==> src/rtl/jtag_tap_driver.sv <==
// jtag_tap_driver: system-clock JTAG initiator. One command performs one complete
// IR or DR scan (optionally prefixed by a Test-Logic-Reset sequence), starting and
// ending in Run-Test/Idle. Data shifts LSB first.
// Ports:
//   clock_i, reset_i         system clock, async active-high reset
//   start_i                  one-cycle command strobe, sampled only while idle
//   ir_scan_i, tap_reset_i   scan type and TLR-prefix request, latched at start
//   length_i, tdi_data_i     scan length (clamped to MAX_LEN) and data, latched at start
//   busy_o, done_o           command in progress / one-cycle completion pulse
//   tdo_data_o               captured TDO bits, right-aligned
//   jtck_o, jtms_o, jtdi_o   JTAG signals toward the TAP; jtdo_i from the TAP
module jtag_tap_driver #(
  parameter int unsigned CLK_DIV = 4,
  parameter int unsigned MAX_LEN = 32
) (
  input  logic               clock_i,
  input  logic               reset_i,
  input  logic               start_i,
  input  logic               ir_scan_i,
  input  logic               tap_reset_i,
  input  logic [5:0]         length_i,
  input  logic [MAX_LEN-1:0] tdi_data_i,
  output logic               busy_o,
  output logic               done_o,
  output logic [MAX_LEN-1:0] tdo_data_o,
  output logic               jtck_o,
  output logic               jtms_o,
  output logic               jtdi_o,
  input  logic               jtdo_i
);

  localparam int unsigned LEN_W = 6;
  localparam int unsigned CNT_W = $clog2(CLK_DIV);
  localparam int unsigned IDX_W = $clog2(MAX_LEN);

  typedef enum logic [2:0] {
    S_IDLE, S_TLR, S_SEL, S_CAP, S_SHIFT, S_UPD, S_FIN
  } state_e;

  state_e             state_q;
  logic [LEN_W-1:0]   bit_q;
  logic [CNT_W-1:0]   cnt_q;
  logic               ir_q;
  logic [LEN_W-1:0]   last_q;
  logic [MAX_LEN-1:0] tdi_q;
  logic               tap_unknown_q;
  logic               busy_q;
  logic               done_q;
  logic [MAX_LEN-1:0] tdo_q;
  logic               jtck_q;
  logic               jtms_q;
  logic               jtdi_q;

  state_e             nxt_state_d;
  logic [LEN_W-1:0]   nxt_bit_d;
  logic               scan_end_d;
  logic               jtms_d;
  logic               jtdi_d;

  logic [LEN_W-1:0]   len_c;
  logic [MAX_LEN-1:0] keep_c;
  logic               tick_c;

  assign busy_o     = busy_q;
  assign done_o     = done_q;
  assign tdo_data_o = tdo_q;
  assign jtck_o     = jtck_q;
  assign jtms_o     = jtms_q;
  assign jtdi_o     = jtdi_q;

  // Requested length clamped to the supported width; mask keeps only bits below it.
  assign len_c  = (length_i > LEN_W'(MAX_LEN)) ? LEN_W'(MAX_LEN) : length_i;
  assign tick_c = (cnt_q == CNT_W'(CLK_DIV - 1));

  always_comb begin
    keep_c = '0;
    for (int unsigned i = 0; i < MAX_LEN; i++) begin
      keep_c[i] = (i < 32'(len_c));
    end
  end

  // Next TCK bit position and the jtms/jtdi values to launch for it.
  always_comb begin
    nxt_state_d = state_q;
    nxt_bit_d   = bit_q + LEN_W'(1);
    scan_end_d  = 1'b0;
    jtms_d      = 1'b0;
    jtdi_d      = 1'b0;
    case (state_q)
      S_TLR: begin
        if (bit_q == LEN_W'(5)) begin
          nxt_state_d = S_SEL;
          nxt_bit_d   = '0;
        end
      end
      S_SEL: begin
        if (!ir_q || bit_q == LEN_W'(1)) begin
          nxt_state_d = S_CAP;
          nxt_bit_d   = '0;
        end
      end
      S_CAP: begin
        if (bit_q == LEN_W'(1)) begin
          nxt_state_d = S_SHIFT;
          nxt_bit_d   = '0;
        end
      end
      S_SHIFT: begin
        if (bit_q == last_q) begin
          nxt_state_d = S_UPD;
          nxt_bit_d   = '0;
        end
      end
      S_UPD: begin
        if (bit_q == LEN_W'(1)) begin
          nxt_state_d = S_IDLE;
          nxt_bit_d   = '0;
          scan_end_d  = 1'b1;
        end
      end
      default: begin
        nxt_state_d = S_IDLE;
        nxt_bit_d   = '0;
      end
    endcase
    case (nxt_state_d)
      S_TLR:   jtms_d = (nxt_bit_d != LEN_W'(5));
      S_SEL:   jtms_d = 1'b1;
      S_SHIFT: begin
        jtms_d = (nxt_bit_d == last_q);
        jtdi_d = tdi_q[IDX_W'(nxt_bit_d)];
      end
      S_UPD:   jtms_d = (nxt_bit_d == '0);
      default: ;
    endcase
  end

  // Sequencer: jtms/jtdi launch on jtck fall (and at start), jtdo sampled on jtck rise.
  always_ff @(posedge clock_i or posedge reset_i) begin
    if (reset_i) begin
      state_q       <= S_IDLE;
      bit_q         <= '0;
      cnt_q         <= '0;
      ir_q          <= 1'b0;
      last_q        <= '0;
      tdi_q         <= '0;
      tap_unknown_q <= 1'b1;
      busy_q        <= 1'b0;
      done_q        <= 1'b0;
      tdo_q         <= '0;
      jtck_q        <= 1'b0;
      jtms_q        <= 1'b1;
      jtdi_q        <= 1'b0;
    end else begin
      done_q <= 1'b0;
      case (state_q)
        S_IDLE: begin
          if (start_i) begin
            busy_q <= 1'b1;
            if (len_c == '0) begin
              state_q <= S_FIN;
            end else begin
              state_q <= (tap_reset_i || tap_unknown_q) ? S_TLR : S_SEL;
              bit_q   <= '0;
              cnt_q   <= '0;
              ir_q    <= ir_scan_i;
              last_q  <= len_c - LEN_W'(1);
              tdi_q   <= tdi_data_i;
              tdo_q   <= tdo_q & keep_c;
              // First bit of both TLR and SEL drives jtms high.
              jtms_q  <= 1'b1;
              jtdi_q  <= 1'b0;
            end
          end
        end
        S_FIN: begin
          state_q <= S_IDLE;
          busy_q  <= 1'b0;
          done_q  <= 1'b1;
        end
        default: begin
          if (tick_c) begin
            cnt_q  <= '0;
            jtck_q <= !jtck_q;
            if (!jtck_q) begin
              if (state_q == S_SHIFT) tdo_q[IDX_W'(bit_q)] <= jtdo_i;
            end else begin
              state_q <= nxt_state_d;
              bit_q   <= nxt_bit_d;
              jtms_q  <= jtms_d;
              jtdi_q  <= jtdi_d;
              if (state_q == S_TLR && nxt_state_d == S_SEL) tap_unknown_q <= 1'b0;
              if (scan_end_d) begin
                busy_q <= 1'b0;
                done_q <= 1'b1;
              end
            end
          end else begin
            cnt_q <= cnt_q + CNT_W'(1);
          end
        end
      endcase
    end
  end

endmodule
==> config.mk <==
export PLATFORM = asap7
export DESIGN_NAME = jtag_tap_driver
export DESIGN_NICKNAME = d
export VERILOG_FILES = /design/src/rtl/jtag_tap_driver.sv
export SDC_FILE = /design/constraint.sdc
export NUM_CORES = 1
export LEC_CHECK = 0
export ABC_CLOCK_PERIOD_IN_PS = 290
export CAP_MARGIN = 10
export CORE_MARGIN = 1.5
export CORE_UTILIZATION = 40
export CORNER = BC
export CTS_BUF_LIST = BUFx4_ASAP7_75t_R BUFx8_ASAP7_75t_R
export DETAILED_ROUTE_END_ITERATION = 16
export DONT_BUFFER_PORTS = 1
export HOLD_SLACK_MARGIN = 8.0
export MAX_ROUTING_LAYER = M5
export PLACE_DENSITY_LB_ADDON = 0.2
export SYNTH_ARGS = -nofsm -noshare
export SYNTH_HDL_FRONTEND = slang
export SYNTH_SLANG_ARGS = --single-unit
==> constraint.sdc <==
# times in ps, capacitances in fF
create_clock -name clock_i -period 290 [get_ports clock_i]
set_input_delay 14.5 -clock clock_i [delete_from_list [all_inputs] [get_ports clock_i]]
set_output_delay 14.5 -clock clock_i [all_outputs]
set_load 2 [all_outputs]
==> results of run 1 <==
-- critical path, cell delays in order (launching register included) --
cell                     delay (ps)
DFFASRHQNx1_ASAP7_75t_R          51
BUFx4f_ASAP7_75t_R               23
NAND2x1_ASAP7_75t_R              16
OR2x2_ASAP7_75t_R                24
AO221x2_ASAP7_75t_R              33
OA31x2_ASAP7_75t_R               32
XNOR2x2_ASAP7_75t_R              27
OR4x1_ASAP7_75t_R                26
OR4x1_ASAP7_75t_R                25
AOI22x1_ASAP7_75t_R              12
-- metal layers --
layer  routed length, um  global-route usage [%]  part of all wire (%)
M6                     0                       -                     0
M7                     0                       -                     0
M4                   174                    1.83                   7.7
M2                   860                    19.5                    38
M5                    63                    2.24                   2.8
M3                  1150                    17.9                    51
-- cell usage after synthesis, types with 20 or more instances --
cell	instances
DFFASRHQNx1_ASAP7_75t_R	88
OR3x1_ASAP7_75t_R	24
OA21x2_ASAP7_75t_R	76
AND3x1_ASAP7_75t_R	27
NAND2x1_ASAP7_75t_R	44
AO32x1_ASAP7_75t_R	20
OR2x2_ASAP7_75t_R	22
AO21x1_ASAP7_75t_R	36
INVx1_ASAP7_75t_R	78
AOI21x1_ASAP7_75t_R	38
AND2x2_ASAP7_75t_R	30
-- what timing repair did --
| item | 4_1_cts | 5_1_grt |
|---|---|---|
| endpoints found under the hold margin | 106 | 4 |
| setup buffers | 0 | 7 |
| setup endpoints to repair | 0 | 4 |
| gates resized for setup | 0 | 2 |
| hold buffers | 172 | 7 |
-- flip-flops by register name (all words and copies together), names as in the netlist, 2 cells and up --
| signal | cells |
|---|---|
| tdo_data_o | 32 |
| cnt_q | 2 |
| state_q | 3 |
| tdi_q | 32 |
| last_q | 6 |
| bit_q | 6 |
-- final timing paths --
kind                                  endpoint  slack (ps)  cells after the start
worst max-delay path                    jtms_o           5                      9
worst min-delay path                 tdi_q[15]          10                      5
worst max register to register          jtms_o           5                      9
worst min register to register  tdo_data_o[15]          43                      1
max in group asynchronous               jtms_o         219                      5
min in group asynchronous            tdi_q[19]          11                      5
-- where the power goes --
part | switching (mW) | total [mW] | internal [mW]
Clock | 0.198 | 0.298 | 0.0998
Sequential | 0.151 | 0.902 | 0.750
Combinational | 0.911 | 1.89 | 0.975
-- stage by stage --
step           instances  util [%]  cell area [um^2]  setup slack, ps  hold WS, ps
6_report            1037      51.4               110             4.98         10.3
5_1_grt             1037      51.4               110           -0.677         8.06
4_1_cts             1023      50.9               109             3.41        -14.0
3_5_place_dp         835      43.8              93.8             5.84         19.6
3_3_place_gp         835      43.8              93.8             9.82         19.5
2_1_floorplan        726         -              90.8             20.5         19.4
-- cell type report --
class                           instances  area [um^2]  area share, %
Clock buffer                            9        0.919          0.834
Clock inverter                          7         1.63           1.48
Multi-Input combinational cell        439         46.9           42.6
Inverter                               79         3.48           3.16
Sequential cell                        88         33.4           30.3
Tie cell                               88         3.85           3.49
Timing Repair Buffer                  219         16.9           15.3
Tap cell                              108         3.15           2.86
-- logic make-up (layout without fill, tap and decap cells) --
logic type                Yosys count  after routing  share of synthesized area [%]
AOI/OAI and AO/OA                 222            222                           29.3
and+or+nand+nor                   197            197                           20.9
buffers and inverters             111            314                           7.70
DFF                                88             88                           38.4
xor gates and xnor gates           20             20                           3.71
other                               1             88                         0.0503
==> run_summary.xml, run 1 <==
<?xml version="1.0" encoding="UTF-8"?>
<metrics>
  <group name="place">
    <metric name="detailedPlacementHpwl" unit="mm">1.67</metric>
    <metric name="gp_routability_congestion" unit="">0.641</metric>
    <metric name="number_of_input_and_output_port_buffers_inserted" unit="">0</metric>
  </group>
  <group name="synthesis">
    <metric name="netlist_area" unit="um^2">87.0</metric>
    <metric name="syn_avg_cell_area" unit="um^2">0.136</metric>
    <metric name="synth_top_area_share" unit="%">38.4</metric>
    <metric name="synthTopCellsByArea" unit="">DFFASRHQNx1_ASAP7_75t_R (38%), OA21x2_ASAP7_75t_R (8.9%), AOI21x1_ASAP7_75t_R (5.1%), NAND2x1_ASAP7_75t_R (4.4%), INVx1_ASAP7_75t_R (3.9%)</metric>
    <metric name="synth_cell_type_count" unit="">45</metric>
    <metric name="syn_inst" unit="">639</metric>
    <metric name="ys_warn_count" unit="">1</metric>
    <metric name="synthFlopType" unit="">DFFASRHQNx1_ASAP7_75t_R</metric>
    <metric name="synth_top_cell_by_area" unit="">DFFASRHQNx1_ASAP7_75t_R</metric>
    <metric name="yosys_register_bits" unit="">88</metric>
    <metric name="synth.yosys.seq_area_share" unit="%">38.4</metric>
    <metric name="proportion_of_register_bits_with_asynchronous_set_or_reset_after_synthesis" unit="%">100</metric>
  </group>
  <group name="global_routing">
    <metric name="grt_remaining_overflow" unit="">0</metric>
    <metric name="global_route_wire_length_before_repair" unit="mm">3.53</metric>
    <metric name="grt_start_max_net_pins" unit="">32</metric>
    <metric name="globalRouteTotalUtil" unit="%">11.1</metric>
    <metric name="grt_pass1_vias" unit="">6659</metric>
  </group>
  <group name="clock_network">
    <metric name="clk_pin_slew" unit="ps">24</metric>
    <metric name="cts.sinks" unit="">88</metric>
    <metric name="clk-insertion-delay-late" unit="ps">51</metric>
    <metric name="cts_max_level" unit="">3</metric>
    <metric name="clockBufferDepth" unit="">2</metric>
    <metric name="clock_tree_from_tritoncts" unit="">done</metric>
    <metric name="root_buffer" unit="">BUFx4_ASAP7_75t_R</metric>
    <metric name="cts_made_buffers" unit="">9</metric>
  </group>
  <group name="drt">
    <metric name="antenna_left" unit="">0</metric>
    <metric name="drt_iter0_drc" unit="">181</metric>
    <metric name="route.detailed.drc" unit="">0</metric>
    <metric name="detail_route.wl_per_cell" unit="um">2.17</metric>
    <metric name="detail_route.first_pass.iterations" unit="">4</metric>
    <metric name="routed_via_density" unit="">6.97</metric>
    <metric name="postRouteWirelength" unit="mm">2.25</metric>
    <metric name="via_count" unit="">7233</metric>
  </group>
  <group name="floorplan">
    <metric name="core" unit="um^2">214</metric>
    <metric name="dieWidth" unit="um">17.7</metric>
    <metric name="initial_utilization" unit="%">40.6</metric>
    <metric name="ios" unit="">81</metric>
    <metric name="core.rowCount" unit="">54</metric>
    <metric name="fp.dieArea" unit="um^2">315</metric>
    <metric name="die-height" unit="um">17.7</metric>
  </group>
  <group name="sta">
    <metric name="max_freq" unit="MHz">3510</metric>
    <metric name="period_minus_slack" unit="ps">285</metric>
    <metric name="max-slew-margin-rel" unit="%">66.5</metric>
    <metric name="finClkSkew" unit="ps">3.87</metric>
    <metric name="tightest_slew" unit="ps">107</metric>
    <metric name="hold_viol_final" unit="">0</metric>
    <metric name="timing.final.setup_violations" unit="">0</metric>
    <metric name="setup_tns" unit="ps">0</metric>
    <metric name="final.period_utilization" unit="%">98.3</metric>
    <metric name="slew_viol_final" unit="">0</metric>
  </group>
  <group name="outcome">
    <metric name="run_status" unit="">finished, final reports clean</metric>
  </group>
  <group name="pwr">
    <metric name="leakage" unit="nW">61.7</metric>
    <metric name="power-per-cell-area" unit="nW/um^2">28000</metric>
    <metric name="total_power" unit="mW">3.09</metric>
    <metric name="ir_drop" unit="V">0.00716</metric>
  </group>
  <group name="job">
    <metric name="max_cap_violations" unit="">0</metric>
  </group>
  <group name="setup_path">
    <metric name="worst_ep_required_time" unit="ps">330</metric>
    <metric name="setup_cp_type" unit="">reg -&gt; reg</metric>
    <metric name="timing.critical_path.from_type" unit="">flop</metric>
    <metric name="critPathMaxFanout" unit="">11</metric>
    <metric name="worst_r2r_startpoint" unit="">bit_q[3]</metric>
    <metric name="worst_setup_path_end_kind" unit="">flop</metric>
    <metric name="worst-endpoint-arrival" unit="ps">325</metric>
    <metric name="startpoint" unit="">bit_q[3]</metric>
  </group>
  <group name="layout">
    <metric name="fraction_of_layout_instances_using_a_drive_strength_above_1" unit="%">45.7</metric>
    <metric name="num_antenna_cells" unit="">0</metric>
    <metric name="area_growth_syn_to_layout" unit="%">26.7</metric>
    <metric name="layout_common_cells" unit="">BUFx2_ASAP7_75t_R (179), DFFASRHQNx1_ASAP7_75t_R (88), TIEHIx1_ASAP7_75t_R (88), INVx1_ASAP7_75t_R (77), OA21x2_ASAP7_75t_R (76)</metric>
    <metric name="num-nets-final" unit="">968</metric>
    <metric name="filler_cell_count" unit="">1106</metric>
    <metric name="layout.cells.most_common" unit="">BUFx2_ASAP7_75t_R</metric>
  </group>
  <group name="min_path">
    <metric name="hold_path.startpoint" unit="">tdi_data_i[15]</metric>
    <metric name="tightest_hold_check_type" unit="">in -&gt; reg</metric>
  </group>
</metrics>
Note: power is estimated with default switching activity, not from simulation.
==> run 2, diff against run 1 <==
Settings changed: CORE_UTILIZATION 40 to 60.
==> run_summary.xml, run 2 (same netlist as run 1, synthesis figures left out) <==
<?xml version="1.0" encoding="UTF-8"?>
<metrics>
  <group name="drt">
    <metric name="route.detailed.drc" unit="">0</metric>
    <metric name="routed_via_density" unit="">7.50</metric>
    <metric name="postRouteWirelength" unit="mm">2.30</metric>
    <metric name="via_count" unit="">7533</metric>
    <metric name="antenna_left" unit="">0</metric>
    <metric name="drt_iter0_drc" unit="">266</metric>
    <metric name="detail_route.wl_per_cell" unit="um">2.29</metric>
    <metric name="detail_route.first_pass.iterations" unit="">4</metric>
  </group>
  <group name="setup_path">
    <metric name="crit_chain" unit="">BUFx3, XNOR2x2, AND2x2, AO21x1, BUFx3, AO21x1, AO32x1, OA211x2, OR5x1, AO31x2</metric>
    <metric name="worst_ep_required_time" unit="ps">338</metric>
    <metric name="slowest_stage" unit="">DFFASRHQNx1_ASAP7_75t_R</metric>
    <metric name="worst_path_largest_cell_delay" unit="ps">56</metric>
    <metric name="worst_setup_path_end_kind" unit="">flop</metric>
    <metric name="critPathBufInv" unit="">2</metric>
    <metric name="timing.critical_path.from_type" unit="">flop</metric>
    <metric name="setup_cp_type" unit="">reg -&gt; reg</metric>
    <metric name="critical_path.top_delay_family" unit="">compound AO/OA/AOI/OAI gates</metric>
    <metric name="critPathMaxFanout" unit="">10</metric>
    <metric name="worst-endpoint-arrival" unit="ps">333</metric>
  </group>
  <group name="layout">
    <metric name="layout_common_cells" unit="">BUFx2_ASAP7_75t_R (170), DFFASRHQNx1_ASAP7_75t_R (88), TIEHIx1_ASAP7_75t_R (88), INVx1_ASAP7_75t_R (77), OA21x2_ASAP7_75t_R (76)</metric>
    <metric name="num_antenna_cells" unit="">0</metric>
    <metric name="fraction_of_layout_instances_using_a_drive_strength_above_1" unit="%">45.2</metric>
    <metric name="final-seq-area" unit="um^2">33.4</metric>
    <metric name="area_growth_syn_to_layout" unit="%">24.8</metric>
    <metric name="final_core_util" unit="%">76.2</metric>
    <metric name="filler_cell_count" unit="">654</metric>
    <metric name="multiInputGateArea" unit="um^2">47.1</metric>
    <metric name="num-nets-final" unit="">955</metric>
    <metric name="layout.cells.most_common" unit="">BUFx2_ASAP7_75t_R</metric>
  </group>
  <group name="job">
    <metric name="max_cap_violations" unit="">0</metric>
  </group>
  <group name="sta">
    <metric name="final.period_utilization" unit="%">98.1</metric>
    <metric name="slew_viol_final" unit="">0</metric>
    <metric name="timing.final.setup_violations" unit="">0</metric>
    <metric name="period_minus_slack" unit="ps">285</metric>
    <metric name="setup_tns" unit="ps">0</metric>
    <metric name="hold_slack" unit="ps">8.92</metric>
    <metric name="tightest_slew" unit="ps">169</metric>
    <metric name="max_freq" unit="MHz">3510</metric>
    <metric name="finClkSkew" unit="ps">3.60</metric>
    <metric name="max-slew-margin-rel" unit="%">47.2</metric>
    <metric name="hold_viol_final" unit="">0</metric>
    <metric name="rsz0062_at_grt" unit="">no</metric>
  </group>
  <group name="clock_network">
    <metric name="root_buffer" unit="">BUFx4_ASAP7_75t_R</metric>
    <metric name="clock_tree_from_tritoncts" unit="">done</metric>
    <metric name="cts_made_buffers" unit="">9</metric>
    <metric name="clockBufferDepth" unit="">2</metric>
    <metric name="cts.sinks" unit="">88</metric>
    <metric name="clk-insertion-delay-late" unit="ps">51</metric>
    <metric name="cts_max_level" unit="">3</metric>
    <metric name="clk_pin_slew" unit="ps">23</metric>
  </group>
  <group name="place">
    <metric name="gp_routability_congestion" unit="">0.690</metric>
    <metric name="number_of_input_and_output_port_buffers_inserted" unit="">0</metric>
    <metric name="detailedPlacementHpwl" unit="mm">1.55</metric>
  </group>
  <group name="min_path">
    <metric name="tightest_hold_check_type" unit="">in -&gt; reg</metric>
  </group>
  <group name="floorplan">
    <metric name="core.rowCount" unit="">44</metric>
    <metric name="die-height" unit="um">15.0</metric>
    <metric name="initial_utilization" unit="%">61.1</metric>
    <metric name="dieWidth" unit="um">15.0</metric>
    <metric name="ios" unit="">81</metric>
    <metric name="core" unit="um^2">142</metric>
    <metric name="fp.dieArea" unit="um^2">226</metric>
  </group>
  <group name="global_routing">
    <metric name="grt_pass1_vias" unit="">6917</metric>
    <metric name="global_route_wire_length_before_repair" unit="mm">3.58</metric>
    <metric name="grt_start_max_net_pins" unit="">45</metric>
    <metric name="grt_remaining_overflow" unit="">0</metric>
    <metric name="globalRouteTotalUtil" unit="%">16.0</metric>
  </group>
  <group name="pwr">
    <metric name="power-per-cell-area" unit="nW/um^2">28100</metric>
    <metric name="ir_drop" unit="V">0.00737</metric>
    <metric name="leakage" unit="nW">61.2</metric>
  </group>
  <group name="outcome">
    <metric name="run_status" unit="">finished, final reports clean</metric>
  </group>
</metrics>
==> run 2: worst min-delay path: cells and delay by family <==
kind	cells	cell delay [ps]
compound gates	1	11
simple gates	1	15
buf+inv	3	35
==> run 2: final timing paths <==
kind / startpoint / to / slack [ps] / depth (start not counted)
min in group asynchronous: reset_i / tap_unknown_q / 16 / 6
setup reg to reg: bit_q[2] / jtdi_o / 5 / 10
max in group asynchronous: reset_i / bit_q[1] / 199 / 6
hold reg to reg: tdo_data_o[31] / tdo_data_o[31] / 41 / 1
hold / removal: tdi_data_i[0] / tdi_q[0] / 9 / 5
setup / recovery: bit_q[2] / jtdi_o / 5 / 10
==> run 2: routing by layer <==
layer	vias to the layer above	wire length, um	global-route usage, %
M1	2689	-	-
M3	701	1190	26.3
M6	0	0	-
M2	4041	735	26.6
M5	0	95	3.27
M7	-	0	-
M4	102	285	3.43
==> run 2: power breakdown <==
group / switching (mW) / internal [mW] / leakage (nW)
Combinational: 0.927 / 0.942 / 49.3
Clock: 0.183 / 0.100 / 1.24
Sequential: 0.149 / 0.750 / 10.7
Total: 1.26 / 1.79 / 61.2
==> run 2: through the flow <==
stage	setup slack, ps	total power [mW]	instance area [um^2]	cells
6_report	5.42	3.05	109	1004
5_1_grt	1.65	3.13	109	1004
4_1_cts	1.09	2.99	108	1001
3_5_place_dp	2.25	2.56	93.2	814
3_3_place_gp	7.69	2.53	93.2	814
2_1_floorplan	20.5	2.38	90.8	726
==> run 2: final cells by class <==
type | count | share of cell area (%)
Sequential cell | 88 | 30.7
Clock inverter | 6 | 1.14
Tie cell | 88 | 3.55
Clock buffer | 10 | 0.940
Multi-Input combinational cell | 439 | 43.4
Tap cell | 88 | 2.36
Timing Repair Buffer | 206 | 14.7
Inverter | 79 | 3.21
==> run 2: what timing repair did <==
item	4_1_cts	5_1_grt
resized for setup	0	5
hold buffers	168	2
hold endpoints to repair	123	1
setup buffers	3	1
setup endpoints to repair	1	2
pin swaps	0	0
==> run 3, diff against run 2 <==
Settings changed: MAX_ROUTING_LAYER M5 to unset.
==> run_summary.xml, run 3 (same netlist as run 1, synthesis figures left out) <==
<?xml version="1.0" encoding="UTF-8"?>
<metrics>
  <group name="outcome">
    <metric name="run_status" unit="">finished, final reports clean</metric>
  </group>
  <group name="floorplan">
    <metric name="fp.dieArea" unit="um^2">226</metric>
    <metric name="initial_utilization" unit="%">61.1</metric>
    <metric name="core.rowCount" unit="">44</metric>
    <metric name="core" unit="um^2">142</metric>
    <metric name="die-height" unit="um">15.0</metric>
    <metric name="dieWidth" unit="um">15.0</metric>
    <metric name="ios" unit="">81</metric>
  </group>
  <group name="clock_network">
    <metric name="clk_pin_slew" unit="ps">23</metric>
    <metric name="clockBufferDepth" unit="">2</metric>
    <metric name="cts_made_buffers" unit="">9</metric>
    <metric name="cts.sinks" unit="">88</metric>
    <metric name="cts_max_level" unit="">3</metric>
    <metric name="clk-insertion-delay-late" unit="ps">51</metric>
    <metric name="root_buffer" unit="">BUFx4_ASAP7_75t_R</metric>
    <metric name="clock_tree_from_tritoncts" unit="">done</metric>
  </group>
  <group name="pwr">
    <metric name="swShare" unit="%">40.9</metric>
    <metric name="combPwrFrac" unit="%">60.8</metric>
    <metric name="p_switching" unit="mW">1.24</metric>
    <metric name="ir_drop" unit="V">0.00844</metric>
    <metric name="clock_power_share" unit="%">9.5</metric>
    <metric name="seqPwrFrac" unit="%">29.7</metric>
    <metric name="power-per-cell-area" unit="nW/um^2">28200</metric>
    <metric name="internal_power" unit="mW">1.79</metric>
    <metric name="total_power" unit="mW">3.03</metric>
    <metric name="leakage" unit="nW">60.5</metric>
  </group>
  <group name="sta">
    <metric name="max_freq" unit="MHz">3480</metric>
    <metric name="finClkSkew" unit="ps">4.30</metric>
    <metric name="max-slew-margin-rel" unit="%">63.6</metric>
    <metric name="slew_viol_final" unit="">0</metric>
    <metric name="setup_tns" unit="ps">0</metric>
    <metric name="hold_viol_final" unit="">0</metric>
    <metric name="setup_slack" unit="ps">2.73</metric>
    <metric name="rsz0062_at_grt" unit="">no</metric>
    <metric name="period_minus_slack" unit="ps">287</metric>
    <metric name="timing.final.setup_violations" unit="">0</metric>
    <metric name="final.period_utilization" unit="%">99.1</metric>
    <metric name="hold_slack" unit="ps">10.3</metric>
    <metric name="tightest_slew" unit="ps">116</metric>
  </group>
  <group name="setup_path">
    <metric name="worst_ep_required_time" unit="ps">337</metric>
    <metric name="reg2reg_slack" unit="ps">3</metric>
    <metric name="worst_r2r_startpoint" unit="">bit_q[0]</metric>
    <metric name="worst-endpoint-arrival" unit="ps">335</metric>
    <metric name="timing.critical_path.from_type" unit="">flop</metric>
    <metric name="worst_setup_path_end_kind" unit="">flop</metric>
    <metric name="setup_cp_type" unit="">reg -&gt; reg</metric>
    <metric name="timing.rr.end" unit="">jtdi_o</metric>
    <metric name="startpoint" unit="">bit_q[0]</metric>
    <metric name="critPathMaxFanout" unit="">11</metric>
    <metric name="ff2ff_path_depth" unit="">8</metric>
    <metric name="timing.critical_path.to" unit="">jtdi_o</metric>
  </group>
  <group name="global_routing">
    <metric name="globalRoutem4Util" unit="%">3.34</metric>
    <metric name="grt_start_max_net_pins" unit="">34</metric>
    <metric name="globalRouteTotalUtil" unit="%">12.2</metric>
    <metric name="grt_pass1_vias" unit="">7002</metric>
    <metric name="global_route.peak_usage_layer" unit="">M3</metric>
    <metric name="global_route_wire_length_before_repair" unit="mm">3.56</metric>
    <metric name="grt_remaining_overflow" unit="">0</metric>
    <metric name="groute.layer.m3.usage" unit="%">26.3</metric>
    <metric name="m2_usage" unit="%">25.6</metric>
  </group>
  <group name="place">
    <metric name="placedInstanceArea" unit="um^2">93.0</metric>
    <metric name="gp_routability_congestion" unit="">0.620</metric>
    <metric name="pre_cts_ws" unit="ps">7.35</metric>
    <metric name="place_inst" unit="">812</metric>
    <metric name="number_of_input_and_output_port_buffers_inserted" unit="">0</metric>
    <metric name="detailedPlacementHpwl" unit="mm">1.54</metric>
  </group>
  <group name="layout">
    <metric name="fraction_of_layout_instances_using_a_drive_strength_above_1" unit="%">44.5</metric>
    <metric name="multiInputGateArea" unit="um^2">46.9</metric>
    <metric name="final-seq-area" unit="um^2">33.4</metric>
    <metric name="filler_cell_count" unit="">677</metric>
    <metric name="layout.cells.most_common" unit="">BUFx2_ASAP7_75t_R</metric>
    <metric name="final_cells" unit="">998</metric>
    <metric name="num-nets-final" unit="">949</metric>
    <metric name="final_core_util" unit="%">75.3</metric>
    <metric name="final_design_area_no_fill" unit="um^2">107</metric>
    <metric name="area_growth_syn_to_layout" unit="%">23.4</metric>
    <metric name="num_antenna_cells" unit="">0</metric>
    <metric name="layout_common_cells" unit="">BUFx2_ASAP7_75t_R (166), DFFASRHQNx1_ASAP7_75t_R (88), TIEHIx1_ASAP7_75t_R (88), INVx1_ASAP7_75t_R (77), OA21x2_ASAP7_75t_R (76)</metric>
  </group>
  <group name="drt">
    <metric name="antenna_left" unit="">0</metric>
    <metric name="postRouteWirelength" unit="mm">2.28</metric>
    <metric name="route.detailed.drc" unit="">0</metric>
    <metric name="detail_route.first_pass.iterations" unit="">5</metric>
    <metric name="routed_via_density" unit="">7.57</metric>
    <metric name="detail_route.wl_per_cell" unit="um">2.28</metric>
    <metric name="via_count" unit="">7558</metric>
    <metric name="drt_iter0_drc" unit="">244</metric>
  </group>
  <group name="min_path">
    <metric name="tightest_hold_check_type" unit="">in -&gt; reg</metric>
    <metric name="hold_path.startpoint" unit="">length_i[1]</metric>
  </group>
  <group name="job">
    <metric name="max_cap_violations" unit="">0</metric>
  </group>
</metrics>
==> run 3: cell types whose count changed in the layout (fill, tap and decap cells not counted), sizes merged <==
| cell | previous run | this run |
|---|---|---|
| BUF | 216 | 210 |
| CKINVDC | 3 | 0 |
| INV | 82 | 85 |
==> run 3: how the worst min path moves through the flow <==
stage / endpoint / slack [ps] / depth (start not counted)
floorplan: ir_q / 19 / 1
global placement: tdi_q[27] / 19 / 1
detailed placement: tdi_q[1] / 20 / 1
CTS: last_q[5] / 9 / 2
global route: last_q[5] / 9 / 2
finish: last_q[4] / 10 / 4
==> run 3: what timing repair did <==
item / CTS / global route
hold buffers: 166 / 0
setup buffers: 0 / 4
endpoints found under the setup margin: 0 / 2
hold endpoints to repair: 109 / 0
gates resized for setup: 0 / 2
==> run 3: power groups by stage <==
stage	clock network [mW]	registers, mW	logic [mW]
global placement	0	0.912	1.60
floorplan	0	0.903	1.47
global route	0.300	0.911	1.90
detailed placement	0	0.914	1.62
CTS	0.285	0.898	1.78
finish	0.287	0.900	1.84
==> run 3: worst max-delay path, cell delays in order, from the launching register on <==
cell                     delay, ps
DFFASRHQNx1_ASAP7_75t_R         58
BUFx3_ASAP7_75t_R               28
OR3x2_ASAP7_75t_R               30
AO221x2_ASAP7_75t_R             31
OR3x1_ASAP7_75t_R               33
AND2x2_ASAP7_75t_R              24
OA211x2_ASAP7_75t_R             27
OR5x1_ASAP7_75t_R               36
AO31x2_ASAP7_75t_R              15
==> run 3: final cells by class <==
cell class,instances,area share (%)
clock buffer,10,1.02
clock inverter,6,0.571
inverter,79,3.25
multi-input combinational,439,43.8
sequential,88,31.1
tap,88,2.39
tie,88,3.59
timing repair buffer,200,14.3
==> run 3: layer usage <==
layer | vias up | wire (um)
M7 | - | 0
M6 | 0 | 0
M5 | 2 | 91
M4 | 106 | 290
M3 | 757 | 1170
M2 | 4015 | 722
M1 | 2678 | -
